This run uses the IHP SG13G2 PDK with a modified .lib file. The gates' delay, capacitance and power values were changed, so the results differ from those of the original IHP SG13G2. The other PDK files (.lef, .gds, wire RC) are unchanged.

$ cat src/rtl/display_pkg.sv
// display_pkg: segment codes, game/result/scheduler enums and display helper functions
// Shared by result_display_scheduler and tick_prescaler; no ports.
package display_pkg;
  localparam logic [5:0] OFF = 6'h3F;
  localparam logic [5:0] C_A = 6'd10, C_D = 6'd13, C_E = 6'd14, C_I = 6'd18, C_L = 6'd21, C_N = 6'd23;
  localparam logic [5:0] C_O = 6'd24, C_P = 6'd25, C_R = 6'd27, C_S = 6'd28, C_T = 6'd29, C_W = 6'd32, C_Y = 6'd34;
  localparam logic [23:0] MSG_STRT = {C_S, C_T, C_R, C_T};
  localparam logic [23:0] MSG_DEAL = {C_D, C_E, C_A, C_L};
  localparam logic [23:0] MSG_WIN = {OFF, C_W, C_I, C_N};
  localparam logic [23:0] MSG_LOSE = {C_L, C_O, C_S, C_E};
  localparam logic [23:0] MSG_TIE = {OFF, C_T, C_I, C_E};
  localparam logic [23:0] MSG_PLAY = {C_P, C_L, C_A, C_Y};
  typedef enum logic [2:0] {
    S_RESET, S_DEAL_PLAYER, S_DEAL_DEALER, S_PLAYER_TURN,
    S_DRAW_TO_17, S_RESULT_WIN, S_RESULT_LOSE, S_RESULT_TIE
  } gameState_t;
  typedef enum logic [1:0] {WIN, LOSE, TIE} resultKind_t;
  typedef enum logic [1:0] {TRACK, RESULT_HOLD, RESULT_DONE} schedState_t;
  // {tens, units}; tens blanked below 10
  function automatic logic [11:0] splitHand(input logic [4:0] v);
    logic [5:0] w;
    w = {1'b0, v};
    return {w < 6'd10 ? OFF : w / 6'd10, w % 6'd10};
  endfunction
  function automatic logic isResult(input gameState_t g);
    return g == S_RESULT_WIN || g == S_RESULT_LOSE || g == S_RESULT_TIE;
  endfunction
  function automatic resultKind_t toKind(input gameState_t g);
    return g == S_RESULT_WIN ? WIN : g == S_RESULT_LOSE ? LOSE : TIE;
  endfunction
  function automatic logic [23:0] kindMsg(input resultKind_t k);
    return k == WIN ? MSG_WIN : k == LOSE ? MSG_LOSE : MSG_TIE;
  endfunction
  function automatic logic [23:0] stateMsg(input gameState_t g);
    return g == S_RESET ? MSG_STRT :
           (g == S_DEAL_DEALER || g == S_DRAW_TO_17) ? MSG_DEAL :
           isResult(g) ? kindMsg(toKind(g)) : MSG_PLAY;
  endfunction
endpackage

$ cat src/rtl/tick_prescaler.sv
// tick_prescaler: free-running PRESCALE-cycle counter with one-cycle terminal-count tick
// Ports: clk, reset (async, active-high), clear (sync restart from 0), tick (high at terminal count).
import display_pkg::*;
module tick_prescaler #(
  parameter int PRESCALE = 25_000_000
) (
  input  logic clk,
  input  logic reset,
  input  logic clear,
  output logic tick
);
  localparam int W = $clog2(PRESCALE);
  logic [W-1:0] count;
  assign tick = count == W'(PRESCALE - 1);
  always_ff @(posedge clk or posedge reset)
    if (reset) count <= '0;
    else count <= (clear || tick) ? '0 : count + 1'b1;
endmodule

$ cat src/rtl/result_display_scheduler.sv
// result_display_scheduler: drives eight segment codes, tracking play live and freezing the result for a timed hold
// Ports: clk, reset (async, active-high), gameState, playerHand/dealerHand (0..31),
//   code7/6 player tens/units, code5/4 dealer tens/units, code3..0 message, busy, result_done.
// Define RESULT_BLINK_EN to blink the message digits during the hold.
import display_pkg::*;
module result_display_scheduler #(
  parameter int PRESCALE = 25_000_000,
  parameter int HOLD_TICKS = 6,
  parameter int BLINK_TICKS = 1
) (
  input  logic       clk,
  input  logic       reset,
  input  gameState_t gameState,
  input  logic [4:0] playerHand,
  input  logic [4:0] dealerHand,
  output logic [5:0] code7,
  output logic [5:0] code6,
  output logic [5:0] code5,
  output logic [5:0] code4,
  output logic [5:0] code3,
  output logic [5:0] code2,
  output logic [5:0] code1,
  output logic [5:0] code0,
  output logic       busy,
  output logic       result_done
);
  localparam int TW = HOLD_TICKS > 1 ? $clog2(HOLD_TICKS) : 1;
  schedState_t state, stNext;
  resultKind_t kind, kindNext;
  logic [4:0] pLat, dLat, pShow, dShow;
  logic [TW-1:0] tcnt, tcntNext;
  logic [23:0] msgNext;
  logic tick, enter, abort, holdEnd, showBlank;
  tick_prescaler #(.PRESCALE(PRESCALE)) prescaler (
    .clk(clk),
    .reset(reset),
    .clear(enter),
    .tick(tick)
  );
  always_comb begin
    enter = state == TRACK && isResult(gameState);
    abort = state != TRACK && gameState == S_RESET;
    holdEnd = state == RESULT_HOLD && tick && tcnt == TW'(HOLD_TICKS - 1);
    stNext = abort ? TRACK :
             state == TRACK ? (enter ? RESULT_HOLD : TRACK) :
             state == RESULT_HOLD ? (holdEnd ? RESULT_DONE : RESULT_HOLD) :
             isResult(gameState) ? RESULT_DONE : TRACK;
    // latches simply follow the live inputs while tracking, so entry captures them for free
    pShow = (state == TRACK || stNext == TRACK) ? playerHand : pLat;
    dShow = (state == TRACK || stNext == TRACK) ? dealerHand : dLat;
    kindNext = state == TRACK ? toKind(gameState) : kind;
    tcntNext = enter ? '0 : (state == RESULT_HOLD && tick) ? tcnt + 1'b1 : tcnt;
    msgNext = stNext == TRACK ? stateMsg(gameState) : kindMsg(kindNext);
  end
`ifdef RESULT_BLINK_EN
  localparam int BW = BLINK_TICKS > 1 ? $clog2(BLINK_TICKS) : 1;
  logic [BW-1:0] bcnt, bcntNext;
  logic blank, blankNext, phaseEnd;
  always_comb begin
    phaseEnd = state == RESULT_HOLD && tick && bcnt == BW'(BLINK_TICKS - 1);
    bcntNext = (enter || phaseEnd) ? '0 : (state == RESULT_HOLD && tick) ? bcnt + 1'b1 : bcnt;
    blankNext = enter ? 1'b0 : phaseEnd ? ~blank : blank;
    showBlank = blankNext && stNext == RESULT_HOLD;
  end
  always_ff @(posedge clk or posedge reset)
    if (reset) begin
      bcnt <= '0;
      blank <= 1'b0;
    end else begin
      bcnt <= bcntNext;
      blank <= blankNext;
    end
`else
  assign showBlank = 1'b0;
  // BLINK_TICKS only matters with blinking; here its legal range is the sole reference
  if (BLINK_TICKS < 1) begin : g_blinkTicksInvalid
  end
`endif
  always_ff @(posedge clk or posedge reset)
    if (reset) begin
      state <= TRACK;
      kind <= WIN;
      pLat <= '0;
      dLat <= '0;
      tcnt <= '0;
      busy <= 1'b0;
      result_done <= 1'b0;
      {code7, code6, code5, code4, code3, code2, code1, code0} <= {8{OFF}};
    end else begin
      state <= stNext;
      kind <= kindNext;
      pLat <= pShow;
      dLat <= dShow;
      tcnt <= tcntNext;
      busy <= state == RESULT_HOLD && stNext == RESULT_HOLD;
      result_done <= holdEnd && !abort;
      {code7, code6, code5, code4} <= {splitHand(pShow), splitHand(dShow)};
      {code3, code2, code1, code0} <= showBlank ? {4{OFF}} : msgNext;
    end
endmodule
$ cat config.mk
export PLATFORM = ihp-sg13g2
export DESIGN_NAME = result_display_scheduler
export DESIGN_NICKNAME = d
export VERILOG_FILES = /design/src/rtl/display_pkg.sv /design/src/rtl/tick_prescaler.sv /design/src/rtl/result_display_scheduler.sv
export SDC_FILE = /design/constraint.sdc
export NUM_CORES = 1
export LEC_CHECK = 0
export BUFFER_PORTS_ARGS = -buffer_cell sg13g2_buf_2
export CAP_MARGIN = 25
export CORE_ASPECT_RATIO = 0.5
export CORE_UTILIZATION = 56
export CTS_CLUSTER_SIZE = 4
export DETAILED_ROUTE_END_ITERATION = 8
export LIB_FILES = /design/modified/sg13g2_stdcell_typ_1p20V_25C.lib
export PLACE_DENSITY_LB_ADDON = 0.12
export SLEW_MARGIN = 20
export SYNTH_ARGS = -nofsm -noshare
export SYNTH_HDL_FRONTEND = slang
export SYNTH_SLANG_ARGS = --single-unit
$ cat constraint.sdc
create_clock -name clk -period 1.45 [get_ports clk]
set_input_delay 0.0725 -clock clk [delete_from_list [all_inputs] [get_ports clk]]
set_output_delay 0.0725 -clock clk [all_outputs]
set_load 0.01 [all_outputs]
$ cat ihp-sg13g2_excerpts/config.mk
# Excerpt of ihp-sg13g2/config.mk
# The design's config.mk overrides what is set with ?=.
export DONT_USE_CELLS += \
sg13g2_lgcp_1 \
sg13g2_sighold \
sg13g2_slgcp_1 \
sg13g2_dfrbp_2
export CORE_MARGIN ?= 17.5
export PLACE_DENSITY ?= 0.65
export MIN_ROUTING_LAYER    ?= Metal2
export MAX_ROUTING_LAYER    ?= Metal5
$ cat ihp-sg13g2_excerpts/tech.lef
# Excerpt of ihp-sg13g2/lef/sg13g2_tech.lef
LAYER Metal2
  TYPE ROUTING ;
  DIRECTION VERTICAL ;
  PITCH 0.48 ;
  WIDTH 0.20 ;
END Metal2
LAYER Metal3
  TYPE ROUTING ;
  DIRECTION HORIZONTAL ;
  PITCH 0.42 ;
  WIDTH 0.20 ;
END Metal3
LAYER Metal4
  TYPE ROUTING ;
  DIRECTION VERTICAL ;
  PITCH 0.48 ;
  WIDTH 0.20 ;
END Metal4
LAYER Metal5
  TYPE ROUTING ;
  DIRECTION HORIZONTAL ;
  PITCH 0.42 ;
  WIDTH 0.20 ;
END Metal5
# Excerpt of ihp-sg13g2/lef/sg13g2_stdcell.lef
SITE CoreSite
  CLASS CORE ;
  SIZE 0.48 BY 3.78 ;
END CoreSite
$ cat ihp-sg13g2_excerpts/setRC.tcl
# Excerpt of ihp-sg13g2/setRC.tcl
# Resistance in kohm and capacitance in pF, per um of wire. Final timing uses extracted values instead.
set_layer_rc -layer Metal2 -resistance 2.53519E-03 -capacitance 1.69121E-04
set_layer_rc -layer Metal3 -resistance 1.54329E-03 -capacitance 1.82832E-04
set_layer_rc -layer Metal4 -resistance 6.31424E-04 -capacitance 1.66454E-04
set_layer_rc -layer Metal5 -resistance 6.84051E-04 -capacitance 8.57431E-05
set_wire_rc -signal -resistance 2.07259E-03 -capacitance 1.73072E-04
set_wire_rc -clock -resistance 2.48603E-03 -capacitance 1.44812E-04
$ cat ihp-sg13g2_excerpts/modified/cells.lib
/* modified .lib: these are not the original PDK's values */
/* An excerpt, not the whole library; the values are the modified ones that the flow read. It holds,
   for a selection of cell families, the type with the most instances after synthesis of run 1. It
   also covers part of the worst setup path after layout of run 1. Delay tables are given for some
   arcs of that path, cut to the rows and columns near its slews and loads. Where several tables fit
   an arc's edges, the slowest sets its delay; tables that set no delay on this path are left out.
   The other tables are samples, cut to their first index points. Other cells, attributes and tables
   are omitted. */
/* /design/modified/sg13g2_stdcell_typ_1p20V_25C.lib (modified) */
library (sg13g2_stdcell_typ_1p20V_25C) {
  delay_model : table_lookup;
  capacitive_load_unit (1,pf);
  leakage_power_unit : "1pW";
  time_unit : "1ns";
  voltage_unit : "1V";
  input_threshold_pct_fall : 50;
  input_threshold_pct_rise : 50;
  nom_voltage : 1.2;
  output_threshold_pct_fall : 50;
  output_threshold_pct_rise : 50;
  slew_lower_threshold_pct_fall : 20;
  slew_lower_threshold_pct_rise : 20;
  slew_upper_threshold_pct_fall : 80;
  slew_upper_threshold_pct_rise : 80;
  power_lut_template (POWER_7x7ds1) {
    variable_1 : input_transition_time;
    variable_2 : total_output_net_capacitance;
  }
  lu_table_template (TIMING_DELAY_7x7ds1) {
    variable_1 : input_net_transition;
    variable_2 : total_output_net_capacitance;
  }
  power_lut_template (passive_POWER_7x1ds1) {
    variable_1 : input_transition_time;
  }
  cell (sg13g2_a21oi_1) {
    area : 9.072;
    cell_leakage_power : 170.571;
    pin (Y) {
      direction : "output";
      function : "!((A1*A2)+B1)";
    }
    pin (A1) {
      direction : "input";
      capacitance : 0.00310434;
    }
    pin (A2) {
      direction : "input";
      capacitance : 0.00314097;
    }
    pin (B1) {
      direction : "input";
      capacitance : 0.00296464;
    }
  }
  cell (sg13g2_a221oi_1) {
    area : 14.5152;
    pin (Y) {
      direction : "output";
      function : "!((A1*A2)+(B1*B2)+C1)";
      timing () {
        related_pin : "B2";
        timing_sense : negative_unate;
        timing_type : combinational;
        when : "(A1 * !A2 * B1 * !C1)";
        cell_rise (TIMING_DELAY_7x7ds1) {
          index_1 ("0.0186, 0.0966");
          index_2 ("0.001, 0.0234, 0.039");
          values ( \
            "0.0858688, 0.24552, 0.355322", \
            "0.109014, 0.270072, 0.380141" \
          );
        }
      }
    }
    pin (A1) {
      direction : "input";
      capacitance : 0.00305555;
    }
    pin (A2) {
      direction : "input";
      capacitance : 0.00309254;
    }
    pin (B1) {
      direction : "input";
      capacitance : 0.00301227;
    }
    pin (B2) {
      direction : "input";
      capacitance : 0.00311121;
    }
    pin (C1) {
      direction : "input";
      capacitance : 0.00294158;
    }
  }
  cell (sg13g2_and2_1) {
    area : 9.072;
    cell_leakage_power : 342.649;
    pin (X) {
      direction : "output";
      function : "(A*B)";
      timing () {
        related_pin : "A";
        timing_sense : positive_unate;
        timing_type : combinational;
        cell_rise (TIMING_DELAY_7x7ds1) {
          index_1 ("0.0186, 0.0966, 0.174");
          index_2 ("0.001, 0.0234, 0.039");
          values ( \
            "0.0444193, 0.0905049, 0.119786", \
            "0.0659864, 0.112724, 0.141954", \
            "0.0801394, 0.127431, 0.156812" \
          );
        }
      }
    }
    pin (A) {
      direction : "input";
      capacitance : 0.00256799;
    }
    pin (B) {
      direction : "input";
      capacitance : 0.00256148;
    }
  }
  cell (sg13g2_buf_1) {
    area : 7.2576;
    cell_leakage_power : 182.023;
    pin (X) {
      direction : "output";
      function : "A";
      timing () {
        related_pin : "A";
        timing_sense : positive_unate;
        timing_type : combinational;
        cell_rise (TIMING_DELAY_7x7ds1) {
          index_1 ("0.174, 0.3294");
          index_2 ("0.0234, 0.039");
          values ( \
            "0.0939284, 0.117889", \
            "0.111487, 0.135402" \
          );
        }
      }
    }
    pin (A) {
      direction : "input";
      capacitance : 0.00269343;
    }
  }
  cell (sg13g2_dfrbpq_1) {
    area : 48.9888;
    cell_leakage_power : 934.244;
    pin (Q) {
      direction : "output";
      function : "IQ";
      timing () {
        related_pin : "CLK";
        timing_sense : non_unate;
        timing_type : rising_edge;
        cell_rise (TIMING_DELAY_7x7ds1) {
          index_1 ("0.0186, 0.0966, 0.174");
          index_2 ("0.001, 0.0234, 0.039, 0.0648");
          values ( \
            "0.118797, 0.168383, 0.201303, 0.255924", \
            "0.147351, 0.197374, 0.230382, 0.284731", \
            "0.16686, 0.21679, 0.24979, 0.304131" \
          );
        }
      }
    }
    pin (CLK) {
      direction : "input";
      capacitance : 0.00274198;
      internal_power () {
        rise_power (passive_POWER_7x1ds1) {
          index_1 ("0.0186, 0.0966, 0.174");
          values ( \
            "0.0112677, 0.0108737, 0.0109006" \
          );
        }
      }
    }
    pin (D) {
      direction : "input";
      capacitance : 0.00140542;
    }
    pin (RESET_B) {
      direction : "input";
      capacitance : 0.00503579;
    }
    ff (IQ,IQN) {
      clear : "RESET_B'";
      clocked_on : "CLK";
      next_state : "D";
    }
  }
  cell (sg13g2_inv_1) {
    area : 5.4432;
    cell_leakage_power : 96.3949;
    pin (Y) {
      direction : "output";
      function : "!(A)";
      timing () {
        related_pin : "A";
        timing_sense : negative_unate;
        timing_type : combinational;
        cell_rise (TIMING_DELAY_7x7ds1) {
          index_1 ("0.0186, 0.0966, 0.174");
          index_2 ("0.001, 0.0234, 0.039");
          values ( \
            "0.0135727, 0.056032, 0.0845704", \
            "0.02629, 0.0840701, 0.113746", \
            "0.0326431, 0.10628, 0.139416" \
          );
        }
      }
      internal_power () {
        related_pin : "A";
        rise_power (POWER_7x7ds1) {
          index_1 ("0.0186, 0.0966, 0.174");
          index_2 ("0.001, 0.0234");
          values ( \
            "0.00192833, 0.00247971", \
            "0.00192776, 0.00217278", \
            "0.00216078, 0.00210204" \
          );
        }
      }
    }
    pin (A) {
      direction : "input";
      capacitance : 0.00358431;
    }
  }
  cell (sg13g2_mux2_1) {
    area : 18.144;
    cell_leakage_power : 371.972;
    pin (X) {
      direction : "output";
      function : "(!S*A0)+(S*A1)";
      timing () {
        related_pin : "A0";
        timing_sense : positive_unate;
        timing_type : combinational;
        cell_rise (TIMING_DELAY_7x7ds1) {
          index_1 ("0.0186, 0.0966");
          index_2 ("0.001, 0.0234, 0.039");
          values ( \
            "0.0668757, 0.126655, 0.16423", \
            "0.0969375, 0.156998, 0.194655" \
          );
        }
      }
    }
    pin (A0) {
      direction : "input";
      capacitance : 0.00392058;
    }
    pin (A1) {
      direction : "input";
      capacitance : 0.0040673;
    }
    pin (S) {
      direction : "input";
      capacitance : 0.00712094;
    }
  }
  cell (sg13g2_nand2_1) {
    area : 7.2576;
    cell_leakage_power : 112.931;
    pin (Y) {
      direction : "output";
      function : "!(A*B)";
      timing () {
        related_pin : "A";
        timing_sense : negative_unate;
        timing_type : combinational;
        cell_rise (TIMING_DELAY_7x7ds1) {
          index_1 ("0.0966, 0.174, 0.3294, 0.6408");
          index_2 ("0.0648, 0.108");
          values ( \
            "0.199345, 0.296032", \
            "0.233254, 0.330398", \
            "0.295982, 0.399552", \
            "0.397013, 0.521893" \
          );
        }
      }
    }
    pin (A) {
      direction : "input";
      capacitance : 0.00282821;
    }
    pin (B) {
      direction : "input";
      capacitance : 0.00291856;
    }
  }
  cell (sg13g2_nor2_1) {
    area : 7.2576;
    cell_leakage_power : 180.773;
    pin (Y) {
      direction : "output";
      function : "!(A+B)";
      timing () {
        related_pin : "A";
        timing_sense : negative_unate;
        timing_type : combinational;
        cell_rise (TIMING_DELAY_7x7ds1) {
          index_1 ("0.0186, 0.0966, 0.174");
          index_2 ("0.001, 0.0234");
          values ( \
            "0.0314609, 0.129688", \
            "0.049208, 0.15303", \
            "0.058851, 0.173397" \
          );
        }
      }
      internal_power () {
        related_pin : "B";
        rise_power (POWER_7x7ds1) {
          index_1 ("0.0186, 0.0966");
          index_2 ("0.001, 0.0234, 0.039");
          values ( \
            "0.00143851, 0.00170757, 0.00170918", \
            "0.00138479, 0.00154445, 0.00156732" \
          );
        }
      }
    }
    pin (A) {
      direction : "input";
      capacitance : 0.00304068;
    }
    pin (B) {
      direction : "input";
      capacitance : 0.00291906;
    }
  }
  cell (sg13g2_o21ai_1) {
    area : 9.072;
    cell_leakage_power : 189.96;
    pin (Y) {
      direction : "output";
      function : "!((A1+A2)*B1)";
      timing () {
        related_pin : "A1";
        timing_sense : negative_unate;
        timing_type : combinational;
        cell_rise (TIMING_DELAY_7x7ds1) {
          index_1 ("0.0186, 0.0966");
          index_2 ("0.001, 0.0234, 0.039");
          values ( \
            "0.0621626, 0.207973, 0.307815", \
            "0.0886739, 0.23811, 0.338215" \
          );
        }
      }
    }
    pin (A1) {
      direction : "input";
      capacitance : 0.00367499;
    }
    pin (A2) {
      direction : "input";
      capacitance : 0.00364125;
    }
    pin (B1) {
      direction : "input";
      capacitance : 0.0034985;
    }
  }
  cell (sg13g2_or2_1) {
    area : 9.072;
    cell_leakage_power : 224.045;
    pin (X) {
      direction : "output";
      function : "(A+B)";
      timing () {
        related_pin : "A";
        timing_sense : positive_unate;
        timing_type : combinational;
        cell_rise (TIMING_DELAY_7x7ds1) {
          index_1 ("0.0186, 0.0966");
          index_2 ("0.001, 0.0234, 0.039");
          values ( \
            "0.0349474, 0.0758514, 0.10278", \
            "0.0579888, 0.0992174, 0.126179" \
          );
        }
      }
    }
    pin (A) {
      direction : "input";
      capacitance : 0.00325875;
    }
    pin (B) {
      direction : "input";
      capacitance : 0.0030322;
    }
  }
  cell (sg13g2_tiehi) {
    area : 7.2576;
    cell_leakage_power : 76.6473;
    pin (L_HI) {
      direction : "output";
      function : "1";
    }
  }
  cell (sg13g2_xor2_1) {
    area : 14.5152;
    cell_leakage_power : 365.938;
    pin (X) {
      direction : "output";
      function : "(A^B)";
      timing () {
        related_pin : "A";
        timing_sense : non_unate;
        timing_type : combinational;
        cell_rise (TIMING_DELAY_7x7ds1) {
          index_1 ("0.0186, 0.0966");
          index_2 ("0.001, 0.0234");
          values ( \
            "0.0522663, 0.169694", \
            "0.0777322, 0.199153" \
          );
        }
      }
    }
    pin (A) {
      direction : "input";
      capacitance : 0.00551546;
    }
    pin (B) {
      direction : "input";
      capacitance : 0.00493019;
    }
  }
}
(results with the modified .lib)
# ---- After elaboration in Yosys (flattened, before gate mapping)
# Index checks and enable logic that the tools add are counted.
dict set report totals {
  ff_bits 92
  in_bits 15
  wordCells 78
}
dict set report op_classes {
  add_sub_neg 2
  div 4
  magnitude_cmp 2
  n_eq_ne 11
  mux 24
  n_reduce_logical 19
}
# op count
set op_table {}
lappend op_table {{two-way mux 24 bit} 8}
lappend op_table {{adder 25 x 1 -> 25 bit (second input constant)} 1}
lappend op_table {{== test 25 bit (second input constant)} 1}
lappend op_table {{two-way mux 25 bit} 1}
lappend op_table {{two-way mux 2 bit} 8}
lappend op_table {{== test 3 bit (second input constant)} 5}
lappend op_table {{divider 5 x 4 -> 6 bit (second input constant)} 2}
lappend op_table {{remainder unit 5 x 4 -> 6 bit (second input constant)} 2}
lappend op_table {{two-way mux 6 bit} 2}
lappend op_table {{less-than comparator 5 x 4 -> 1 bit (second input constant)} 2}
lappend op_table {{two-way mux 5 bit} 2}
lappend op_table {{== test 2 x 1 -> 1 bit (second input constant)} 4}
lappend op_table {{logical NOT 2 bit} 4}
lappend op_table {{logical AND 1 bit} 6}
lappend op_table {{two-way mux 3 bit} 2}
lappend op_table {{logical OR 1 bit} 5}
lappend op_table {{nonzero test 2 bit} 2}
lappend op_table {{adder 3 x 1 -> 3 bit (second input constant)} 1}
lappend op_table {{== test 3 x 2 -> 1 bit (second input constant)} 1}
lappend op_table {{logical NOT 3 bit} 1}
lappend op_table {{logical NOT 1 bit} 1}
lappend op_table {{two-way mux 1 bit} 1}

# ---- Longest topological paths before layout
# Gate-level depths: netlist of run 1.
dict set report depth {
  word_depth 12
  depth_mapped 9
  ltp_nobuf 6
}

# ---- Cells and area by module
# A second synthesis of run 1 with hierarchy kept.
dict set report hier_totals {
  cells_unflattened 429
  hier_area_um2 7310.1
}
# mod n_inst cells_each area_per_inst_um2 seq_area_each_um2
set modules_own_cells {}
lappend modules_own_cells {result_display_scheduler 1 288 4837.0 2596.4}
lappend modules_own_cells {tick_prescaler 1 141 2473.0 1224.7}

# ---- Least setup slack after synthesis of run 1
# No wires, ideal clock.
dict set report synth_timing {
  path_kind {flip-flop to flip-flop}
  start {reg prescaler.count[13]}
  end {reg prescaler.count[24]}
  setup_time_ps 89
  t_arrival_ps 796
  t_required_ps 1361
  setup_slack_ps 564
  path_stages_with_launch 6
  n_path_buf 0
  path_cell_list {dfrbpq_1 nand4_1 nor4_2 nand4_1 xor2_1 nor2_2}
}
dict set report synth_via {
  elab_chain_len 3
}
# element line_no
set synth_rtl {}
lappend synth_rtl {{start, declared} tick_prescaler.sv:13} ;# logic [W-1:0] count;
lappend synth_rtl {{start signal, assigned} tick_prescaler.sv:17} ;# else count <= (clear || tick) ? '0 : count + 1'b1;
lappend synth_rtl {{branches (longest 2 deep; another with adder 25 x 1 -> 25 bit)} n/a}
lappend synth_rtl {{two-way mux 25 bit (*)} tick_prescaler.sv:17}
# Mark *: on every way between the ends.
# A chain may end at the register's enable or synchronous reset.

# ---- Worst setup path in the final report of run 1
dict set report layout_timing {
  start {reg state[1]}
  end {reg code4[2]}
}
dict set report layout_via {
  elab_chain_len 11
}
# element line_no
set layout_rtl {}
lappend layout_rtl {{start, declared} result_display_scheduler.sv:28} ;# schedState_t state, stNext;
lappend layout_rtl {{start signal, assigned} result_display_scheduler.sv:90} ;# state <= stNext;
lappend layout_rtl {{== test 2 x 1 -> 1 bit} {result_display_scheduler.sv:43, result_display_scheduler.sv:46}}
lappend layout_rtl {{logical AND 1 bit (2 in a row)} result_display_scheduler.sv:43} ;# holdEnd = state == RESULT_HOLD && tick && tcnt == TW'(HOLD_TICKS - 1);
lappend layout_rtl {{two-way mux 2 bit (2 in a row)} result_display_scheduler.sv:46} ;# state == RESULT_HOLD ? (holdEnd ? RESULT_DONE : RESULT_HOLD) :
lappend layout_rtl {{two-way mux 2 bit} result_display_scheduler.sv:45} ;# state == TRACK ? (enter ? RESULT_HOLD : TRACK) :
lappend layout_rtl {{two-way mux 2 bit} result_display_scheduler.sv:44} ;# stNext = abort ? TRACK :
lappend layout_rtl {{logical NOT 2 bit} result_display_scheduler.sv:50} ;# dShow = (state == TRACK || stNext == TRACK) ? dealerHand : dLat;
lappend layout_rtl {{logical OR 1 bit (*)} result_display_scheduler.sv:50}
lappend layout_rtl {{two-way mux 5 bit (*)} result_display_scheduler.sv:50}
lappend layout_rtl {{remainder unit 5 x 4 -> 6 bit (*)} display_pkg.sv:23} ;# return {w < 6'd10 ? OFF : w / 6'd10, w % 6'd10};
lappend layout_rtl {{end signal, assigned} result_display_scheduler.sv:88} ;# {code7, code6, code5, code4, code3, code2, code1, code0} <= {8{OFF}};
lappend layout_rtl {{end signal, assigned} result_display_scheduler.sv:97} ;# {code7, code6, code5, code4} <= {splitHand(pShow), splitHand(dShow)};
lappend layout_rtl {{end, declared} result_display_scheduler.sv:19} ;# output logic [5:0] code4,
# Every way passes the cells marked *; elsewhere a longest branch is shown, timed or not.

# ---- Use of the excerpt's cells after synthesis of run 1
# lib_cell count area_um2
set synth_cell_usage {}
lappend synth_cell_usage {dfrbpq_1 78 3821.1}
lappend synth_cell_usage {inv_1 53 288.5}
lappend synth_cell_usage {nor2_1 42 304.8}
lappend synth_cell_usage {nand2_1 30 217.7}
lappend synth_cell_usage {o21ai_1 23 208.7}
lappend synth_cell_usage {a21oi_1 19 172.4}
lappend synth_cell_usage {buf_1 19 137.9}
lappend synth_cell_usage {xor2_1 18 261.3}
lappend synth_cell_usage {mux2_1 12 217.7}
lappend synth_cell_usage {and2_1 10 90.7}
lappend synth_cell_usage {a221oi_1 4 58.1}
lappend synth_cell_usage {or2_1 2 18.1}
lappend synth_cell_usage {tiehi 1 7.3}
lappend synth_cell_usage {{types not in the excerpt (19)} 107 1262.7}
lappend synth_cell_usage {{all cells} 418 7067.0}

# ---- Slew, load and delay along the final worst setup path of run 1
# Extracted parasitics: loads include the wires, and delays are computed at the effective capacitance, not at the whole load.
dict set report layout_path_start {
  path_kind {flip-flop to flip-flop}
  launch_clock_arrival_ns 0.1568
}
# lib_cell pins edges input_wire_delay_ns input_slew_ns load_cap_pF cell_delay_ns
set layout_arcs {}
lappend layout_arcs {dfrbpq_1 {CLK -> Q} {rise -> rise} 0.0000 0.0133 0.0324 0.1853}
lappend layout_arcs {nand3_1 {B -> Y} {rise -> fall} 0.0001 0.1040 0.0352 0.2398}
lappend layout_arcs {nand2_1 {A -> Y} {fall -> rise} 0.0007 0.2458 0.0720 0.2782}
lappend layout_arcs {buf_1 {A -> X} {rise -> rise} 0.0003 0.2552 0.0240 0.1039}
lappend layout_arcs {a21oi_1 {A1 -> Y} {rise -> fall} 0.0002 0.0580 0.0055 0.0596}
lappend layout_arcs {a221oi_1 {B2 -> Y} {fall -> rise} 0.0001 0.0452 0.0061 0.1300}
dict set report layout_capture {
  t_arrival_ns 1.1551
  t_required_ns 1.4974
  setup_slack_ns 0.3423
}

(results with the modified .lib)
==> parameters.txt, run 1 <==
Parameter                              Value

Synthesis
  Post-synth top area share ... 0.541
  Fraction of the mapped netlist area in compound gates ... 0.0814
  Library cell with the largest summed area after synthesis ... sg13g2_dfrbpq_1
  Summed instance area of the synthesized netlist ... 0.00707 mm^2
  Combinational family with the most area after synthesis ... simple AND/OR/NAND/NOR gates
  Post-synth cell types ... 32
  Most frequent cell after synthesis ... sg13g2_dfrbpq_1
  Post-synthesis simple-gate area fraction ... 0.204
  Cells taking the most area after synthesis ... sg13g2_dfrbpq_1 54%, sg13g2_nor2_1 4.3%, sg13g2_inv_1 4.1%
  Cell types with the highest counts after synthesis ... 78 x sg13g2_dfrbpq_1, 53 x sg13g2_inv_1, 42 x sg13g2_nor2_1
  FF+latch count, synth ... between 70 and 80
  Syn Inst Count ... 418
  Post-synthesis average cell area ... 16.9 um^2
  Xor/xnor share of the synthesized area ... 0.0596
  Mux cell area share after synthesis ... 0.0444
  Sequential fraction of the synthesis area ... 0.541
  Most common flop cell mapped by yosys ... sg13g2_dfrbpq_1
  Total nets after synthesis ... 433
  Synth Warn # ... 1

GRT
  GRT Util Overall ... 0.0761
  Global-route wire length before repair ... about 19000 um
  Number of global-route vias before repair ... 3013
  Largest net degree at the start of global routing ... 17
  Congestion Overflow GR ... 0
  Initial antenna violation count ... 0

Run status
  Run status ... complete, but fails checks
  Violations in the final reports ... fanout limit

Floorplanning
  Chip Height ... 114 um
  Initial Util ... 0.590
  Die extent in x ... 194 um
  Die Footprint ... approximately 0.022 mm^2
  Core area ... 0.0120 mm^2
  Count of pins on the block boundary ... 65
  TAP cells ... 0
  Number of placement rows ... 20

Clocking
  Number of H-tree branching levels ... 4
  Bufs on Longest Clock Path ... 2
  Clock tree from TritonCTS ... done
  Buffers inserted during post-CTS setup optimization ... 0
  Clock slew seen by the registers of the worst setup and hold paths ... 0.01 ns
  Buffer type at the clock tree root ... sg13g2_buf_8
  Cts repair resizes ... 0
  Inserted Clock Buffers ... 17
  Post-CTS Hold Buffers ... 0
  Insertion delay of the later-clocked pin in the worst-skew pair ... 0.16 ns
  CTS Sinks ... just under 80

Critical path
  Element type at the critical path start ... flip-flop
  Arrival time at the worst endpoint ... 1.16 ns
  Critical path peak fanout ... 8
  Setup CP Type ... flip-flop to flip-flop
  Endpoint required time on the critical path ... 1.50 ns
  Kind of capture point of the worst setup path ... flip-flop

Cells and area
  Seq. cell area ... 0.00382 mm^2
  Area of combinational cells with multiple inputs ... 0.00275 mm^2
  Synth-to-Final Area Change ... 18.9%
  Antenna diode count ... 0
  Count of filler cells inserted in the layout ... 549
  Net total in the final layout ... roughly 520
  Post-route core utilization ... 0.702
  Cell area after layout ... 0.00841 mm^2
  Ratio of cells with drive above 1 in the final layout ... 0.177

STA
  Hold Vio Cnt, Final ... 0
  Fin crit period ... between 1 and 1.5 ns
  Slew Viols, Final ... 0
  Final worst-path setup slack ... around 0.34 ns
  Number of setup violations in the final report ... 0
  Pins over their fanout limit ... 1
  Maximum clock skew at final layout ... 0.00767 ns
  FMAX ... 903 MHz
  RSZ-0062 raised after global routing ... no
  Transition at the pin with the smallest max-transition slack ... 0.307 ns
  Post-route clock period utilization ... 0.764
  Setup Total Neg Slack ... 0 ns
  Relative slew slack ... 0.877

Place
  Detailed placer's ending HPWL ... 9210 um
  Placed standard-cell area ... 0.00764 mm^2
  GP Congestion ... 0.495
  Worst slack after detailed placement ... between 0.3 and 0.4 ns
  # port buffers ... 64

Pwr
  Max rail drop VDD ... approximately 9.6 mV
  Leak ... roughly 0.42 uW
  Ratio of total power to cell area ... 795 mW/mm^2

Route
  Antenna Violating Nets Remaining ... 0
  Routed wire length per instance ... 23.8 um
  First-pass iteration count of the detailed router ... 4
  Number of remaining DRC errors ... 0
  Vias per cell ... 5.96
  DRC marker count from the first detailed-route iteration ... around 210
  Routed wire length ... 12000 um
  Via count ... about 3000

Min path
  Hold WC Path Type ... input port to flip-flop

Flow run
  Reported max-cap violation count ... 0
==> metrics by stage <==
step	cells	hold WS, ns	total power [uW]
6_report	502	0.0159	6680
5_1_grt	502	0.0194	6900
4_1_cts	502	0.0177	6720
3_5_place_dp	483	0.180	4290
3_3_place_gp	483	0.179	4260
2_1_floorplan	418	0.120	3970
==> layout by cell type (no fill, tap or decap) <==
cell	netlist	routed
sg13g2_a21oi_1	19	19
sg13g2_buf_8	0	1
sg13g2_buf_16	0	16
sg13g2_dfrbpq_1	78	78
sg13g2_nand2_1	30	30
sg13g2_and3_1	2	2
sg13g2_nor3_1	7	7
sg13g2_inv_1	53	53
sg13g2_nor2_1	42	42
sg13g2_or2_1	2	2
sg13g2_a21o_1	9	9
sg13g2_nand2b_1	15	15
sg13g2_nand3_1	9	9
sg13g2_xnor2_1	11	11
sg13g2_a22oi_1	2	2
sg13g2_tiehi	1	1
sg13g2_mux4_1	2	2
sg13g2_nor4_1	2	2
sg13g2_a221oi_1	4	4
sg13g2_xor2_1	18	18
sg13g2_buf_2	7	64
sg13g2_nor2b_2	1	1
sg13g2_nand4_1	19	19
sg13g2_mux2_2	1	1
sg13g2_buf_1	19	29
sg13g2_mux2_1	12	12
sg13g2_or4_1	1	1
sg13g2_nor4_2	2	2
sg13g2_o21ai_1	23	23
sg13g2_nand3b_1	5	5
sg13g2_and2_1	10	10
sg13g2_nor2b_1	4	4
sg13g2_and4_1	4	4
sg13g2_nor2_2	4	4
==> final timing paths <==
kind | endpoint | cells after the start | slack [ns] | startpoint
min | code4[0]$_DFF_PP1_ | 2 | 0.02 | dealerHand[0]
min reg2reg | prescaler.count[0]$_DFF_PP0_ | 1 | 0.22 | prescaler.count[0]$_DFF_PP0_
min in group asynchronous | code1[4]$_DFF_PP1_ | 3 | 0.15 | reset
max | code4[2]$_DFF_PP1_ | 5 | 0.34 | state[1]$_DFF_PP0_
max in group asynchronous | code2[5]$_DFF_PP1_ | 6 | 0.95 | reset
max reg2reg | code4[2]$_DFF_PP1_ | 5 | 0.34 | state[1]$_DFF_PP0_
==> worst max-delay path: stages, from the launching register on <==
cell	delay, ns
sg13g2_dfrbpq_1	0.19
sg13g2_nand3_1	0.24
sg13g2_nand2_1	0.28
sg13g2_buf_1	0.10
sg13g2_a21oi_1	0.06
sg13g2_a221oi_1	0.13
==> cell type report <==
cell class / count / share of cell area
inverters: 53 / 0.0343
multi-input cells: 260 / 0.327
clock buffers: 19 / 0.0909
repair buffers: 91 / 0.0924
tie cells: 1 / 0.000863
flip-flops and latches: 78 / 0.455
==> cells by family (layout without fill, tap and decap cells) <==
| logic type | after synthesis | after routing |
|---|---|---|
| compound gates | 57 | 57 |
| xor+xnor | 29 | 29 |
| buf+inv | 79 | 163 |
| flops | 78 | 78 |
| mux | 15 | 15 |
| other cells | 1 | 1 |
| simple gates | 159 | 159 |
==> routing by layer <==
metal	track usage	up-vias	part of all wire	wire (um)
Metal1	-	1599	-	-
Metal3	0.112	65	0.40	4760
Metal4	0	0	0.021	252
Metal2	0.204	1326	0.58	6960
Metal5	0	-	0	0
==> power by group <==
group	internal [uW]	total, uW	switching [uW]
combinational	340	782	442
sequential	3370	3490	115
clock	1680	2410	729
total	5390	6680	1290
==> sequential cells by signal, indices dropped and copies added (netlist names), 4 cells and up <==
name and cells:
code6 4, code4 5, dLat 5, pLat 5
code0 5, code2 6, prescaler.count 25, code1 5
Power figures use the tool's default switching activity.
==> run 2, diff against run 1 <==
--- a/config.mk
+++ b/config.mk
@@ -5,10 +5,11 @@
 export SDC_FILE = /design/constraint.sdc
 export NUM_CORES = 1
 export LEC_CHECK = 0
+export ABC_AREA = 1
 export BUFFER_PORTS_ARGS = -buffer_cell sg13g2_buf_2
 export CAP_MARGIN = 25
 export CORE_ASPECT_RATIO = 0.5
-export CORE_UTILIZATION = 56
+export CORE_UTILIZATION = 50
 export CTS_CLUSTER_SIZE = 4
 export DETAILED_ROUTE_END_ITERATION = 8
 export LIB_FILES = /design/modified/sg13g2_stdcell_typ_1p20V_25C.lib
==> constraint.sdc (replaced) <==
create_clock -name clk -period 1 [get_ports clk]
set_input_delay 0.05 -clock clk [delete_from_list [all_inputs] [get_ports clk]]
set_output_delay 0.05 -clock clk [all_outputs]
set_load 0.01 [all_outputs]
(results with the modified .lib)
==> run 2 against run 1 <==
The run ends with fanout limit, setup timing unresolved; non-clock buffer count rose by 240; combinational power rose to 5.9 times the previous value; fmax fell by 26%; hold slack improved by 0.026 ns; final cell count rose by 46%; total power rose by 110%; clock power rose by 55%; die area fell by 0.43%; clock-buffer cell count rose by 13; sequential cell count did not move; register-to-register slack got worse by 0.84 ns; critical path depth rose by 16; critical path type unchanged.
==> parameters.txt, run 2 <==
Parameter                              Value

Min path
  Hold WC Path Type ... input port to flip-flop

Synthesis
  Post-synthesis simple-gate area fraction ... 0.257
  Sequential fraction of the synthesis area ... 0.609
  Post-synthesis average cell area ... 16.2 um^2
  FF+latch count, synth ... 78
  Total nets after synthesis ... 403
  Post-synth top area share ... 0.609
  Summed instance area of the synthesized netlist ... 0.00627 mm^2
  Most frequent cell after synthesis ... sg13g2_inv_1
  Cells taking the most area after synthesis ... sg13g2_dfrbpq_1 61%, sg13g2_inv_1 7.0%, sg13g2_nor2_1 6.6%
  Combinational family with the most area after synthesis ... simple AND/OR/NAND/NOR gates
  Cell types with the highest counts after synthesis ... 81 x sg13g2_inv_1, 78 x sg13g2_dfrbpq_1, 57 x sg13g2_nor2_1
  Fraction of the mapped netlist area in compound gates ... 0.0341
  Library cell with the largest summed area after synthesis ... sg13g2_dfrbpq_1
  Post-synth cell types ... 24
  Most common flop cell mapped by yosys ... sg13g2_dfrbpq_1
  Syn Inst Count ... 388
  Xor/xnor share of the synthesized area ... 0.00694
  Synth Warn # ... 1
  Mux cell area share after synthesis ... 0

Route
  Max Used Layer ... Metal5
  Via count ... 3784
  Antenna Violating Nets Remaining ... 0
  DRC marker count from the first detailed-route iteration ... between 200 and 300
  First-pass iteration count of the detailed router ... 4
  Vias per cell ... 5.16
  Routed wire length per instance ... 22.5 um
  Metal3 Wirelength ... 5730 um
  Wire length on Metal2 ... 9130 um
  Routed wire length ... ~16000 um
  Number of remaining DRC errors ... 0
  Metal4 Wirelength ... 1600 um

Cells and area
  Synth-to-Final Area Change ... 63.2%
  Antenna diode count ... 0
  Net total in the final layout ... 735
  Number of flip-flops in the largest register ... 25
  Ratio of cells with drive above 1 in the final layout ... 0.356
  Cell area after layout ... about 0.010 mm^2
  Highest-count cells in the layout ignoring fill and taps ... 225 x sg13g2_buf_1, 107 x sg13g2_buf_2, 74 x sg13g2_dfrbpq_1
  Count of filler cells inserted in the layout ... 362
  Commonest non-fill, non-tap cell in the layout ... sg13g2_buf_1
  Post-route core utilization ... 0.857
  Largest register by flop count ... prescaler.count

Pwr
  Fraction of power consumed by the clock network ... 0.263
  Net Switching ... 3680 uW
  Ratio of total power to cell area ... 1390 mW/mm^2
  Internal power consumption ... 10500 uW
  Portion of total power attributed to combinational logic ... 0.324
  Switching fraction of total power ... 0.259
  Leak ... around 0.35 uW
  Max rail drop VDD ... 51.0 mV
  Fraction of power consumed by sequential logic ... 0.413

GRT
  Initial antenna violation count ... 0
  GRT Util Overall ... 0.0984
  Congestion Overflow GR ... 0
  Number of global-route vias before repair ... 3657
  Largest net degree at the start of global routing ... 17
  Global-route wire length before repair ... 24300 um

STA
  Final worst-path setup slack ... -0.495 ns
  Post-route clock period utilization ... 1.50
  RSZ-0062 raised after global routing ... yes
  Tightest hold margin ... roughly 0.042 ns
  Hold Vio Cnt, Final ... 0
  Number of setup violations in the final report ... between 50 and 60
  Transition at the pin with the smallest max-transition slack ... 0.162 ns
  Pins over their fanout limit ... 1
  FMAX ... 669 MHz
  Maximum clock skew at final layout ... 0.00871 ns
  Fin crit period ... about 1.5 ns
  Slew Viols, Final ... 0
  Relative slew slack ... 0.935

Floorplanning
  Chip Height ... ~110 um
  Die extent in x ... 193 um
  Core area ... 0.0119 mm^2
  Die Footprint ... 0.0221 mm^2
  Count of pins on the block boundary ... 65
  TAP cells ... 0
  Number of placement rows ... 20
  Initial Util ... 0.526

Clocking
  Insertion delay of the later-clocked pin in the worst-skew pair ... 0.16 ns
  Inserted Clock Buffers ... 17
  Number of H-tree branching levels ... 4
  Bufs on Longest Clock Path ... 2
  Buffer type at the clock tree root ... sg13g2_buf_8
  Post-CTS Hold Buffers ... 0
  Clock slew seen by the registers of the worst setup and hold paths ... about 0.010 ns
  Clock tree from TritonCTS ... done
  CTS Sinks ... ~80

Critical path
  Endpoint required time on the critical path ... 1.07 ns
  Critical path peak fanout ... 3
  Element type at the critical path start ... flip-flop
  Setup CP Type ... flip-flop to flip-flop
  Kind of capture point of the worst setup path ... flip-flop
  Arrival time at the worst endpoint ... around 1.6 ns

Run status
  Violations in the final reports ... fanout limit, setup timing
  Run status ... complete, but fails checks

Place
  GP Congestion ... roughly 0.51
  Detailed placer's ending HPWL ... between 8000 and 9000 um
  Placed standard-cell area ... 0.00758 mm^2
  Worst slack after detailed placement ... -0.437 ns
  # port buffers ... 64

Flow run
  Reported max-cap violation count ... 0
==> run 2: cell types whose count changed after synthesis, sizes merged, moves of 9 or more <==
cell and delta:
o21ai -17, a21oi -9, nor2 +17, xor2 -18, nand2b -12, nand4 -17, inv +28, mux2 -13
nor3 +29, nor2b +28
==> run 2: layout make-up <==
type                       instances  area, um^2  area share
inverter                          81         475      0.0464
sequential                        78        3830       0.374
multi-input combinational        210        2250       0.220
tie                                1        7.26    0.000709
clock buffer                      32         862      0.0842
timing repair buffer             331        2810       0.275
==> run 2: repair_timing <==
action,4_1_cts,5_1_grt
gates resized for setup,97,67
endpoints found under the setup margin,53,64
setup buffers,139,55
pin swaps,26,28
==> run 2: path summary, 6_finish.rpt <==
kind	start	endpoint	slack [ns]	cells past startpoint
max	prescaler.count[1]$_DFF_PP0_	prescaler.count[24]$_DFF_PP0_	-0.50	21
min	dealerHand[0]	code4[0]$_DFF_PP1_	0.04	3
max in group asynchronous	reset	prescaler.count[20]$_DFF_PP0_	0.65	4
max reg2reg	prescaler.count[1]$_DFF_PP0_	prescaler.count[24]$_DFF_PP0_	-0.50	21
min reg2reg	pLat[0]$_DFF_PP0_	code6[0]$_DFF_PP1_	0.20	1
min in group asynchronous	reset	tcnt[0]$_DFFE_PP0P_	0.07	2
==> run 2: logic make-up after synthesis <==
| group | after synthesis |
|---|---|
| xor gates and xnor gates | 3 |
| other | 1 |
| buffers and inverters | 99 |
| DFF | 78 |
| AOI/OAI and AO/OA | 22 |
| and+or+nand+nor | 185 |
==> run 2: worst max-delay path, stage by stage, from the launching register on <==
cell             delay (ns)
sg13g2_dfrbpq_2        0.14
sg13g2_nand2_2         0.05
sg13g2_nor2b_2         0.05
sg13g2_nand2_2         0.05
sg13g2_nor2b_2         0.06
sg13g2_nand2_2         0.05
sg13g2_nor2b_2         0.06
sg13g2_nand2_2         0.07
sg13g2_nor2b_2         0.06
sg13g2_nand2_2         0.06
sg13g2_nor2_2          0.05
sg13g2_nand2_2         0.05
sg13g2_nor2b_2         0.05
sg13g2_nand2_2         0.06
sg13g2_nor2b_2         0.05
sg13g2_nand4_1         0.09
sg13g2_buf_2           0.07
sg13g2_nor3_2          0.09
sg13g2_nand3_1         0.11
sg13g2_nand2_1         0.06
sg13g2_nand2_1         0.04
sg13g2_nor2_1          0.04
==> run 2: stage by stage <==
stage                     total power (uW)  std cells  setup TNS (ns)
after global placement                8720        551           -7.00
final                                14200        733          -14.21
after detailed placement              8830        551           -9.74
after floorplan                       7460        388           -4.23
after global routing                 14800        733          -19.24
after CTS                            13700        716           -9.05
==> run 2: power groups by stage <==
stage	sequential (uW)	clock [uW]	combinational, uW
after floorplan	5800	0	1660
after detailed placement	5840	0	2990
final	5850	3730	4590
after CTS	5840	3770	4110
after global routing	5900	3910	5010
after global placement	5820	0	2900
==> run 2: metal layers <==
layer | track usage | vias to the layer above
Metal2 | 0.280 | 1670
Metal1 | - | 1909
Metal3 | 0.125 | 203
Metal5 | 0 | -
Metal4 | 0.0101 | 2
==> run 3, diff against run 2 <==
--- a/config.mk
+++ b/config.mk
@@ -9,8 +9,7 @@
 export BUFFER_PORTS_ARGS = -buffer_cell sg13g2_buf_2
 export CAP_MARGIN = 25
 export CORE_ASPECT_RATIO = 0.5
-export CORE_UTILIZATION = 50
-export CTS_CLUSTER_SIZE = 4
+export CORE_UTILIZATION = 25
 export DETAILED_ROUTE_END_ITERATION = 8
 export LIB_FILES = /design/modified/sg13g2_stdcell_typ_1p20V_25C.lib
 export PLACE_DENSITY_LB_ADDON = 0.12
(results with the modified .lib)
==> run 3 against run 2 <==
The flow still finishes with violations (fanout limit, setup timing); setup slack improved by 0.13 ns; sequential power barely moved; register-to-register slack improved by 0.13 ns; clock-buffer cell count did not move; core utilization fell by 47 points; via count fell by 20%; hold slack got worse by 0.0053 ns; final cell count fell by 11%; clock power barely moved; sequential cell count did not move; wire length fell by 23%; global-route usage fell by 5.2 points; critical path type unchanged; critical endpoint is now code5[0]$_DFF_PP1_.
==> parameters.txt, run 3 (synthesis gave the netlist of run 2 again) <==
Parameter                              Value

Pwr
  Portion of total power attributed to combinational logic ... 0.323
  Fraction of power consumed by the clock network ... 0.265
  Power, Total ... 14100 uW
  Ratio of total power to cell area ... 1470 mW/mm^2
  Internal power consumption ... 10600 uW
  Leak ... 1.37 uW
  Fraction of power consumed by sequential logic ... 0.412
  Net Switching ... 3540 uW
  Switching fraction of total power ... 0.250
  Max rail drop VDD ... 17.8 mV

Cells and area
  Largest register by flop count ... prescaler.count
  Area of combinational cells with multiple inputs ... between 0.002 and 0.0025 mm^2
  Count of filler cells inserted in the layout ... 1595
  Post-layout instance count excluding filler cells ... 650
  Highest-count cells in the layout ignoring fill and taps ... 148 x sg13g2_buf_1, 102 x sg13g2_buf_2, 75 x sg13g2_dfrbpq_1
  Seq. cell area ... 0.00383 mm^2
  Synth-to-Final Area Change ... 53.2%
  Net total in the final layout ... around 650
  Antenna diode count ... 0
  Commonest non-fill, non-tap cell in the layout ... sg13g2_buf_1
  Ratio of cells with drive above 1 in the final layout ... 0.372
  Number of flip-flops in the largest register ... 25

Clocking
  Bufs on Longest Clock Path ... 2
  Inserted Clock Buffers ... 17
  Insertion delay of the later-clocked pin in the worst-skew pair ... around 0.17 ns
  Buffer type at the clock tree root ... sg13g2_buf_8
  Clock slew seen by the registers of the worst setup and hold paths ... around 0.01 ns
  Number of H-tree branching levels ... 4
  Clock tree from TritonCTS ... done
  CTS Sinks ... 78

Place
  Worst slack after detailed placement ... -0.394 ns
  Dpl cells ... ~560
  Detailed placer's ending HPWL ... 8950 um
  GP Congestion ... 0.459
  # port buffers ... 64

Floorplanning
  Initial Util ... 0.256
  Die Footprint ... 0.0381 mm^2
  Core area ... 0.0245 mm^2
  Chip Height ... 147 um
  Die extent in x ... 259 um
  Count of pins on the block boundary ... 65
  TAP cells ... 0
  Number of placement rows ... 29

GRT
  Initial antenna violation count ... 0
  Largest net degree at the start of global routing ... 17
  Fraction of Metal3 tracks used by global routing ... 0.0710
  Metal4 Track Usage GR ... 0.000915
  Global-route wire length before repair ... around 21000 um
  Number of global-route vias before repair ... 3318
  Layer with the highest usage ... Metal2
  Congestion Overflow GR ... 0
  GRT Util Overall ... 0.0468
  Metal2 Resource Use GR ... 0.120

STA
  Fin crit period ... ~1.4 ns
  FMAX ... roughly 730 MHz
  Maximum clock skew at final layout ... 0.00599 ns
  Number of setup violations in the final report ... 51
  Transition at the pin with the smallest max-transition slack ... 0.154 ns
  Final worst-path setup slack ... -0.362 ns
  Post-route clock period utilization ... 1.36
  Slew Viols, Final ... 0
  Relative slew slack ... 0.938
  RSZ-0062 raised after global routing ... yes
  Pins over their fanout limit ... 1
  Tightest hold margin ... 0.0368 ns
  Hold Vio Cnt, Final ... 0

Run status
  Run status ... complete, but fails checks
  Violations in the final reports ... fanout limit, setup timing

Critical path
  Kind of capture point of the worst setup path ... flip-flop
  Setup slack on the worst flop-to-flop path ... -0.36 ns
  Endpoint required time on the critical path ... 1.07 ns
  Critical path peak fanout ... 8
  Launch point of the worst reg-to-reg path ... prescaler.count[0]$_DFF_PP0_
  Arrival time at the worst endpoint ... 1.44 ns
  R2r endpoint ... code5[0]$_DFF_PP1_
  R2R depth ... 22
  Element type at the critical path start ... flip-flop
  Setup CP Type ... flip-flop to flip-flop

Flow run
  Reported max-cap violation count ... 0

Route
  Vias per cell ... 4.64
  Routed wire length ... 12600 um
  Via count ... 3016
  Antenna Violating Nets Remaining ... 0
  Number of remaining DRC errors ... 0
  DRC marker count from the first detailed-route iteration ... 104
  First-pass iteration count of the detailed router ... 4
  Routed wire length per instance ... 19.4 um

Min path
  Hold Path Origin ... dealerHand[0]
  Worst-case hold path end point ... code4[0]$_DFF_PP1_
  Hold WC Path Type ... input port to flip-flop
  Hold Crit Depth ... 3
-- run 3: changes by cell type in the layout (fill, tap and decap cells not counted), moves of 2 or more --
| cell | previous run | this run |
|---|---|---|
| sg13g2_buf_8 | 14 | 8 |
| sg13g2_buf_2 | 107 | 102 |
| sg13g2_nor3_1 | 12 | 16 |
| sg13g2_inv_1 | 66 | 71 |
| sg13g2_nor2_1 | 28 | 32 |
| sg13g2_nor2_2 | 35 | 31 |
| sg13g2_nor3_2 | 24 | 20 |
| sg13g2_buf_16 | 16 | 19 |
| sg13g2_inv_2 | 13 | 8 |
| sg13g2_buf_4 | 1 | 3 |
| sg13g2_buf_1 | 225 | 148 |
-- run 3: routing by layer --
layer / wire length (um) / up-vias
Metal5: 0 / -
Metal4: 225 / 0
Metal3: 4800 / 33
Metal2: 7610 / 1239
Metal1: - / 1744
-- run 3: stage by stage --
stage | util | setup TNS [ns] | cell area (um^2)
2_1_floorplan | - | -4.23 | 6280
3_3_place_gp | 0.312 | -9.59 | 7640
3_5_place_dp | 0.312 | -9.51 | 7640
4_1_cts | 0.380 | -9.37 | 9330
5_1_grt | 0.392 | -13.48 | 9610
6_report | 0.392 | -7.98 | 9610
-- run 3: layout make-up --
cell class | instances | area share
flip-flops and latches | 78 | 0.398
multi-input cells | 210 | 0.230
inverters | 81 | 0.0493
tie cells | 1 | 0.000755
repair buffers | 248 | 0.232
clock buffers | 32 | 0.0897
-- run 3: worst max-delay path by stage --
stage / depth (start not counted) / from / endpoint / slack (ns)
2_1_floorplan: 20 / prescaler.count[1]$_DFF_PP0_ / prescaler.count[24]$_DFF_PP0_ / -0.30
3_3_place_gp: 21 / prescaler.count[1]$_DFF_PP0_ / code4[2]$_DFF_PP1_ / -0.37
3_5_place_dp: 21 / prescaler.count[16]$_DFF_PP0_ / code4[2]$_DFF_PP1_ / -0.39
4_1_cts: 21 / prescaler.count[1]$_DFF_PP0_ / prescaler.count[24]$_DFF_PP0_ / -0.31
5_1_grt: 21 / prescaler.count[0]$_DFF_PP0_ / prescaler.count[24]$_DFF_PP0_ / -0.48
6_report: 22 / prescaler.count[0]$_DFF_PP0_ / code5[0]$_DFF_PP1_ / -0.36
-- run 3: power groups by stage --
stage	clock, uW	sequential [uW]	combinational (uW)
floorplan	0	5800	1660
global placement	0	5830	3170
detailed placement	0	5830	3130
CTS	3830	5830	3920
global route	3970	5870	5080
finish	3750	5820	4560
-- run 3: what timing repair did --
action / CTS / global route
hold buffers: 0 / 0
setup endpoints to repair: 52 / 68
pin swaps: 13 / 32
setup buffers: 81 / 22
gates resized for setup: 66 / 82
-- run 3: worst max-delay path, stage by stage, from the launching register on --
cell	delay [ns]
sg13g2_dfrbpq_2	0.14
sg13g2_nand2_2	0.05
sg13g2_nor2b_2	0.05
sg13g2_nand2_2	0.05
sg13g2_nor2b_2	0.05
sg13g2_nand2_2	0.05
sg13g2_buf_2	0.04
sg13g2_nor2_2	0.07
sg13g2_buf_1	0.05
sg13g2_nand3_1	0.07
sg13g2_a21oi_2	0.08
sg13g2_nor2_2	0.04
sg13g2_nor2b_2	0.06
sg13g2_buf_8	0.06
sg13g2_buf_8	0.04
sg13g2_nor2b_2	0.02
sg13g2_a21o_1	0.09
sg13g2_buf_2	0.04
sg13g2_nor3_2	0.08
sg13g2_nor2b_1	0.04
sg13g2_nor2b_2	0.06
sg13g2_buf_1	0.04
sg13g2_and2_1	0.05
